==> config.mk <==
export PLATFORM = ihp-sg13g2
export DESIGN_NAME = proc_fetch_unit
export DESIGN_NICKNAME = d
export VERILOG_FILES = /design/src/rtl/proc_fetch_unit.sv
export SDC_FILE = /design/constraint.sdc
export NUM_CORES = 1
export LEC_CHECK = 0
export ABC_AREA = 1
export BUFFER_PORTS_ARGS = -buffer_cell sg13g2_buf_2
export CORE_UTILIZATION = 51
export DETAILED_ROUTE_END_ITERATION = 10
export GPL_TIMING_DRIVEN = 1
export PLACE_DENSITY = 0.85
export SLEW_MARGIN = 5
export SYNTH_ARGS = -nofsm -noshare
export SYNTH_HDL_FRONTEND = slang
export SYNTH_SLANG_ARGS = --single-unit
export TNS_END_PERCENT = 10
==> constraint.sdc <==
create_clock -name clk -period 2.2 [get_ports clk]
set_clock_uncertainty 0.15 [all_clocks]
set_input_delay 0.11 -clock clk [delete_from_list [all_inputs] [get_ports clk]]
set_output_delay 0.11 -clock clk [all_outputs]
set_load 0.05 [all_outputs]
==> src/rtl/proc_fetch_unit.sv <==
// TinyRV1 fetch stage: owns the fetch PC, issues in-order imem requests under
// a two-credit scheme, buffers responses and drives the F/D pipeline register.
module proc_fetch_unit #(
    parameter logic [31:0] RESET_PC = 32'h0000_0000
) (
    input  logic        clk,
    input  logic        rst,
    input  logic [1:0]  c2d_pc_sel_F,
    input  logic        c2d_reg_en_F,
    input  logic [31:0] jr_target_D,
    input  logic [31:0] jal_target_D,
    input  logic [31:0] br_target_X,
    output logic        imemreq_val,
    input  logic        imemreq_rdy,
    output logic [31:0] imemreq_addr,
    input  logic        imemresp_val,
    input  logic [31:0] imemresp_data,
    output logic [31:0] inst_D,
    output logic [31:0] pc_D,
    output logic        inst_val_D
);

    logic [31:0] pc_F_q, pc_F_d;
    logic [1:0]  infl_q, infl_d;
    logic [1:0]  drop_q, drop_d;

    logic [31:0] pcq_mem_q [2];
    logic        pcq_wr_q, pcq_rd_q;

    logic [31:0] buf_inst_q [2];
    logic [31:0] buf_pc_q [2];
    logic        buf_wr_q, buf_rd_q;
    logic [1:0]  occ_q, occ_d;

    logic [31:0] inst_D_q, inst_D_d;
    logic [31:0] pc_D_q, pc_D_d;
    logic        val_D_q, val_D_d;

    logic        accept;
    logic        resp_ok;
    logic        resp_keep;
    logic [31:0] resp_pc;
    logic        redirect;
    logic        advance;
    logic        pop;
    logic        bypass;
    logic        push;

    // Credits cover both outstanding requests and buffered responses
    assign imemreq_val  = ~rst & (({1'b0, infl_q} + {1'b0, occ_q}) < 3'd2);
    assign imemreq_addr = pc_F_q;

    assign accept    = imemreq_val & imemreq_rdy;
    assign resp_ok   = imemresp_val & (infl_q != 2'd0);
    assign resp_keep = resp_ok & (drop_q == 2'd0);
    assign resp_pc   = pcq_mem_q[pcq_rd_q];

    assign redirect = (c2d_pc_sel_F != 2'd0);
    assign advance  = ~redirect & c2d_reg_en_F;
    assign pop      = advance & (occ_q != 2'd0);
    assign bypass   = advance & (occ_q == 2'd0) & resp_keep;
    assign push     = ~redirect & resp_keep & ~bypass;

    assign infl_d = infl_q + {1'b0, accept} - {1'b0, resp_ok};
    assign occ_d  = occ_q + {1'b0, push} - {1'b0, pop};

    always_comb begin
        drop_d = drop_q;
        if (redirect) begin
            drop_d = infl_d;
        end else if (resp_ok && drop_q != 2'd0) begin
            drop_d = drop_q - 2'd1;
        end
    end

    always_comb begin
        pc_F_d = pc_F_q;
        unique case (c2d_pc_sel_F)
            2'd1: pc_F_d = jr_target_D;
            2'd2: pc_F_d = jal_target_D;
            2'd3: pc_F_d = br_target_X;
            default: begin
                if (accept) begin
                    pc_F_d = pc_F_q + 32'd4;
                end
            end
        endcase
    end

    always_comb begin
        inst_D_d = inst_D_q;
        pc_D_d   = pc_D_q;
        val_D_d  = val_D_q;
        if (redirect) begin
            inst_D_d = 32'h0;
            pc_D_d   = 32'h0;
            val_D_d  = 1'b0;
        end else if (c2d_reg_en_F) begin
            if (pop) begin
                inst_D_d = buf_inst_q[buf_rd_q];
                pc_D_d   = buf_pc_q[buf_rd_q];
                val_D_d  = 1'b1;
            end else if (bypass) begin
                inst_D_d = imemresp_data;
                pc_D_d   = resp_pc;
                val_D_d  = 1'b1;
            end else begin
                inst_D_d = 32'h0;
                pc_D_d   = 32'h0;
                val_D_d  = 1'b0;
            end
        end
    end

    always_ff @(posedge clk) begin
        if (rst) begin
            pc_F_q   <= RESET_PC;
            infl_q   <= 2'd0;
            drop_q   <= 2'd0;
            pcq_wr_q <= 1'b0;
            pcq_rd_q <= 1'b0;
            buf_wr_q <= 1'b0;
            buf_rd_q <= 1'b0;
            occ_q    <= 2'd0;
            inst_D_q <= 32'h0;
            pc_D_q   <= 32'h0;
            val_D_q  <= 1'b0;
        end else begin
            pc_F_q   <= pc_F_d;
            infl_q   <= infl_d;
            drop_q   <= drop_d;
            inst_D_q <= inst_D_d;
            pc_D_q   <= pc_D_d;
            val_D_q  <= val_D_d;
            if (accept) begin
                pcq_wr_q <= ~pcq_wr_q;
            end
            if (resp_ok) begin
                pcq_rd_q <= ~pcq_rd_q;
            end
            // Redirect discards every buffered wrong-path instruction
            if (redirect) begin
                buf_wr_q <= 1'b0;
                buf_rd_q <= 1'b0;
                occ_q    <= 2'd0;
            end else begin
                if (push) begin
                    buf_wr_q <= ~buf_wr_q;
                end
                if (pop) begin
                    buf_rd_q <= ~buf_rd_q;
                end
                occ_q <= occ_d;
            end
        end
    end

    always_ff @(posedge clk) begin
        if (accept) begin
            pcq_mem_q[pcq_wr_q] <= pc_F_q;
        end
        if (push) begin
            buf_inst_q[buf_wr_q] <= imemresp_data;
            buf_pc_q[buf_wr_q]   <= resp_pc;
        end
    end

    assign inst_D     = inst_D_q;
    assign pc_D       = pc_D_q;
    assign inst_val_D = val_D_q;

endmodule
==> results.toml, run 1 <==
[outcome]
outcome = "complete, but fails checks"
violations = "negative setup slack"

[final_layout]
num-nets-final = 2259
finalNonFillerCells = 2125
multi_input_area_um2 = 9480
regArea_um2 = 14800
synthToLayoutAreaGrowth_pct = 33.3
final_layout_size_suffix_gt1_share_pct = 14.9
insertedDiodeCount = 0
mostFrequentLayoutCell = "tiehi"
fillCellCount = 2064
layout_common_cells = "tiehi, dfrbpq_1, buf_2"
final_util_pct = 69.5

[global_routing]
antenna_found_initial = 0
track_usage_pct = 11.2
grt_max_degree = 9
grt_overflow_total = 0
grt_pass1_vias = 12704
grt_pass1_wl_um = 88800

[drt]
drtPass1Iterations = 5
drc_errors = 0
num_vias = 12431
drt_iter0_drc = 864
wl_um = 57700
postRouteAntennaNets = 0
via_per_inst = 5.85
wl_per_cell_um = 27.2

[power_and_ir_drop]
p_leak_nw = 1200
vdd_drop_max_v = 0.00662
cellPowerDensity_nw_per_um2 = 449

[setup_path]
crit_chain = "nand3_1, nor3_2, nand4_1, nor3_2, nand4_1, buf_2, nor3_2, nand4_1, nor3_2, nand4_1, nor3_2, buf_2, nand2_2, nand2_1, nand3_1, a21oi_1"
cpMostUsedCell = "nor3_2"
max_stage_delay_ns = 0.18
critPathSlowestCell = "dfrbpq_2"
crit_fanout = 3
worstPathRequired_ns = 2.22
cp-end-kind = "flip-flop"
critical_path.top_delay_family = "simple AND/OR/NAND/NOR gates"
arrival_ns = 2.26
cp_num_buf_inv = 2
start_kind = "flip-flop"
crit_type = "reg -> reg"

[floorplanning]
num_rows = 58
dieHeight_um = 258
die_area_um2 = 66800
initial_core_util_pct = 52.1
core_area_um2 = 48800
fp.dieW_um = 258
ios = 233
well_tap_count = 0

[clocking]
cts_root_buf = "buf_8"
cts_made_buffers = 47
clock_sinks = 301
clk_latency_ns = 0.30
cts_tree = "done"
cts_buffer_depth = 3
cts-htree-levels = 3
cts.clk_slew.worst_paths_ns = 0.02

[timing]
timing.final.hold_violations = 0
maxSlewViolCount = 0
drv_fanout = 0
period_needed_ns = 2.24
setup_viol = 2
clock.fmax_mhz = 447
grt_setup_unrepaired = "yes"
slew_headroom_pct = 89.0
fin_ws_ns = -0.0391
post-route-period-util_pct = 102
worstMarginPinSlew_ns = 0.275

[run]
max_cap_violations = 0

[logic_synthesis]
synth_warnings = 1
synth.distinct_cells = 26
ys_seq_elements = 301
syn_area_um2 = 25400
syn_inst = 1372
ys_seq_area_share_pct = 58.0
synth_area_per_cell_um2 = 18.5

[placed_design]
dp_hpwl_um = 41700
numPortBuffers = 232
globalplace.congestion = 0.630
dp_slack_ns = 0.0133
placedCellCount = 1981

[hold_path]
hold_class = "in -> reg"
[through the flow]
step / instance area, um2 / power [mW] / TNS, ns / hold slack (ns)
after floorplan: 27600 / 10.1 / -1.93 / 0.0739
after global placement: 30400 / 10.5 / 0 / 0.123
after detailed placement: 30400 / 10.6 / 0 / 0.131
after CTS: 33900 / 15.2 / 0 / 0.000893
after global routing: 33900 / 15.7 / -0.841 / 0.0128
final: 33900 / 15.2 / -0.0424 / 0.0278
[registers in the layout, summed over array words and instances (netlist names), 32 cells and up, named ones only]
signal and count:
buf_pc_q 64, buf_inst_q 64, pcq_mem_q 64, pc_D 32
imemreq_addr 32, inst_D 32
[routing by layer]
layer	vias up	global-route usage, %	wire (um)
Metal1	6243	-	-
Metal2	5729	28.1	30100
Metal3	453	17.0	24500
Metal4	6	0.892	3010
Metal5	-	0	89
[worst register-to-register path, delay by kind of cell (launching register included)]
| kind | cells | stage delay (ns) |
|---|---|---|
| simple gates | 13 | 1.44 |
| flops | 1 | 0.18 |
| buf+inv | 2 | 0.24 |
| compound gates | 1 | 0.09 |
[cells in the mapped netlist (all sizes together)]
library cell  instances  area share, %
o21ai                82            2.9
and3                 22            1.1
nand2b                3           0.11
buf                  98            2.9
mux2                160             11
or2                   1          0.036
inv                  91            2.0
a22oi                87            3.7
nor2b                 5           0.18
a221oi               37            2.1
xnor2                 5           0.29
tiehi                 1          0.029
dfrbpq              301             58
nor2                 92            2.6
a21oi               154            5.5
xor2                  3           0.17
and2                  2          0.071
nand3                26           0.93
nand2               189            5.4
nand4                 5           0.21
nor4                  1          0.043
nor3                  7           0.39
[worst paths after layout]
path / depth (start not counted) / startpoint / slack, ns / end
worst max register to register: 16 / imemreq_addr[2] / -0.04 / imemreq_addr[30]
worst max-delay path: 16 / imemreq_addr[2] / -0.04 / imemreq_addr[30]
worst min register to register: 2 / pcq_mem_q[0][28] / 0.14 / pcq_mem_q[0][28]
worst min-delay path: 4 / c2d_reg_en_F / 0.03 / pc_D[14]
[layout make-up]
| cell class | instances | area share (%) |
|---|---|---|
| tie cells | 301 | 6.44 |
| repair buffers | 501 | 14.6 |
| inverters | 91 | 1.47 |
| clock buffers | 50 | 6.04 |
| multi-input cells | 881 | 27.9 |
| flip-flops and latches | 301 | 43.5 |
[cell families (layout without fill, tap and decap cells)]
logic type / count (synthesis) / count (layout) / share of synthesized area, %
xor+xnor: 8 / 8 / 0.456
compound gates: 360 / 360 / 14.3
flops: 301 / 301 / 58.0
mux: 160 / 160 / 11.4
simple gates: 353 / 353 / 11.1
buf+inv: 189 / 642 / 4.81
other cells: 1 / 301 / 0.0285
[what timing repair did]
item | in CTS | in global routing
gates resized for setup | 0 | 5
hold endpoints to repair | 131 | 0
setup buffers | 1 | 2
hold buffers | 91 | 0
pin swaps | 0 | 1
endpoints found under the setup margin | 2 | 8
[power breakdown]
part | internal [mW] | total (mW) | switching, mW
Clock | 2.96 | 4.53 | 1.56
Combinational | 0.889 | 1.78 | 0.887
Sequential | 8.61 | 8.94 | 0.327
Power figures use the tool's default switching activity.
==> inputs of run 2 (changes only) <==
- CORE_MARGIN: not set -> 30
==> run 2 against run 1 <==
The flow still finishes with violations (negative setup slack). Sequential cell count stayed put. Global-route usage fell by 1.7 points. Via count decreased by 0.97%. Core utilization decreased by 1.4 points. Sequential share of layout area up 0.16 points. Clock-buffer cell count is the same. Total power shrank 0.36%. Critical path depth decreased by 2. Routed wire length grew 2.6%. Die area up 20%. Largest cell class unchanged.
==> results.toml, run 2 (synthesis gave the netlist of run 1 again) <==
[placed_design]
numPortBuffers = 232
globalplace.congestion = 0.619
placed_area_um2 = 30200
dp_hpwl_um = 43100
dp_slack_ns = -0.0934

[timing]
maxSlewViolCount = 0
clock.fmax_mhz = 428
timing.final.hold_violations = 0
setup_viol = 6
grt_setup_unrepaired = "yes"
worstMarginPinSlew_ns = 0.356
drv_fanout = 0
slew_headroom_pct = 85.8
fin_ws_ns = -0.135
period_needed_ns = 2.33
post-route-period-util_pct = 106

[hold_path]
hold_class = "in -> reg"

[final_layout]
final_layout_size_suffix_gt1_share_pct = 14.6
insertedDiodeCount = 0
reg_top3 = "buf_inst_q: 64 flops, buf_pc_q: 64 flops, pcq_mem_q: 64 flops"
design_area_um2 = 33800
fillCellCount = 2158
synthToLayoutAreaGrowth_pct = 32.9
mostFrequentLayoutCell = "tiehi"
num-nets-final = 2244
layout_common_cells = "tiehi, dfrbpq_1, buf_2"
final_util_pct = 68.1

[run]
max_cap_violations = 0

[drt]
via_per_inst = 5.83
wl_um = 59200
drt_iter0_drc = 675
drc_errors = 0
wl_per_cell_um = 28.1
postRouteAntennaNets = 0
drtPass1Iterations = 5
num_vias = 12311

[floorplanning]
ios = 233
well_tap_count = 0
dieHeight_um = 283
fp.dieW_um = 283
die_area_um2 = 80300
initial_core_util_pct = 51.2
core_area_um2 = 49700
num_rows = 59

[setup_path]
worstPathRequired_ns = 2.23
timing.reg2reg.setup_slack_ns = -0.13
critPathCapture = "imemreq_addr[31]"
arrival_ns = 2.36
reg2reg_to = "imemreq_addr[31]"
start_kind = "flip-flop"
rr_worst_depth = 14
crit_type = "reg -> reg"
critPathLaunch = "imemreq_addr[2]"
cp-end-kind = "flip-flop"
crit_fanout = 4
r2r_start = "imemreq_addr[2]"

[clocking]
cts_tree = "done"
clk_latency_ns = 0.30
clock_sinks = 301
cts_root_buf = "buf_8"
cts-htree-levels = 3
cts.clk_slew.worst_paths_ns = 0.03
cts_buffer_depth = 3
cts_made_buffers = 47

[global_routing]
track_usage_pct = 9.45
antenna_found_initial = 0
grt_max_degree = 9
grt_overflow_total = 0
grt_pass1_wl_um = 90400
grt_pass1_vias = 12758

[outcome]
outcome = "complete, but fails checks"
violations = "negative setup slack"

[power_and_ir_drop]
vdd_drop_max_v = 0.0103
cellPowerDensity_nw_per_um2 = 449
p_leak_nw = 1250
power_mw = 15.2
run 2: cell count changes in the layout (fill, tap and decap cells not counted), moves of 2 or more:
cell | before | now
dlygate4sd3_1 | 91 | 93
nand2_1 | 187 | 189
buf_2 | 248 | 244
buf_4 | 3 | 1
buf_1 | 157 | 147
nand2_2 | 2 | 0
run 2: how the worst min path moves through the flow:
| stage | slack, ns | depth (start not counted) | start | to |
|---|---|---|---|---|
| 5_1_grt | 0.02 | 4 | br_target_X[27] | imemreq_addr[27] |
| 2_1_floorplan | 0.07 | 2 | imemresp_data[0] | buf_inst_q[0][0] |
| 6_report | 0.02 | 5 | imemreq_rdy | pcq_wr_q |
| 4_1_cts | 0.003 | 4 | jr_target_D[22] | imemreq_addr[22] |
| 3_5_place_dp | 0.13 | 2 | pcq_mem_q[0][8] | pcq_mem_q[0][8] |
| 3_3_place_gp | 0.12 | 1 | pcq_rd_q | flip-flop |
run 2: metrics by stage:
step | instances | TNS (ns) | hold WS, ns
after floorplan | 1672 | -1.93 | 0.0739
after global placement | 1966 | 0 | 0.119
after detailed placement | 1966 | -0.225 | 0.131
after CTS | 2109 | -0.369 | 0.00319
after global routing | 2110 | -2.34 | 0.0181
final | 2110 | -0.450 | 0.0223
run 2: report_power, final:
group | switching, mW | internal, mW | total [mW]
Clock | 1.54 | 2.97 | 4.50
Combinational | 0.875 | 0.890 | 1.77
Sequential | 0.309 | 8.61 | 8.92
Total | 2.72 | 12.5 | 15.2
run 2: layout make-up:
class,instances,area [um2],share of cell area (%)
sequential,301,14800,43.6
inverter,91,497,1.47
clock buffer,50,2050,6.07
multi-input combinational,881,9480,28.1
timing repair buffer,486,4840,14.3
tie,301,2180,6.46
run 2: worst max-delay path, stage by stage, from the launching register on:
cell and delay (ns):
dfrbpq_2 0.18, nand3_1 0.13, nor3_2 0.11, nand4_1 0.18
nor3_2 0.15, nand4_1 0.17, nor3_2 0.12, nand4_1 0.17
nor3_2 0.13, nand4_1 0.19, nor3_2 0.16, nand3_1 0.13
nand2_1 0.06, nand3_1 0.10, a21oi_2 0.09
run 2: what timing repair did:
| item | CTS | global route |
|---|---|---|
| hold buffers | 93 | 0 |
| setup endpoints to repair | 5 | 15 |
| hold endpoints to repair | 130 | 0 |
| pin swaps | 0 | 1 |
| setup buffers | 0 | 1 |
| gates resized for setup | 0 | 4 |
run 2: routing by layer:
| layer | wire, um | vias to the layer above | GRT usage [%] |
|---|---|---|---|
| Metal1 | - | 6221 | - |
| Metal5 | 51 | - | 0 |
| Metal3 | 26900 | 372 | 15.4 |
| Metal2 | 29900 | 5696 | 22.7 |
| Metal4 | 2340 | 22 | 0.479 |
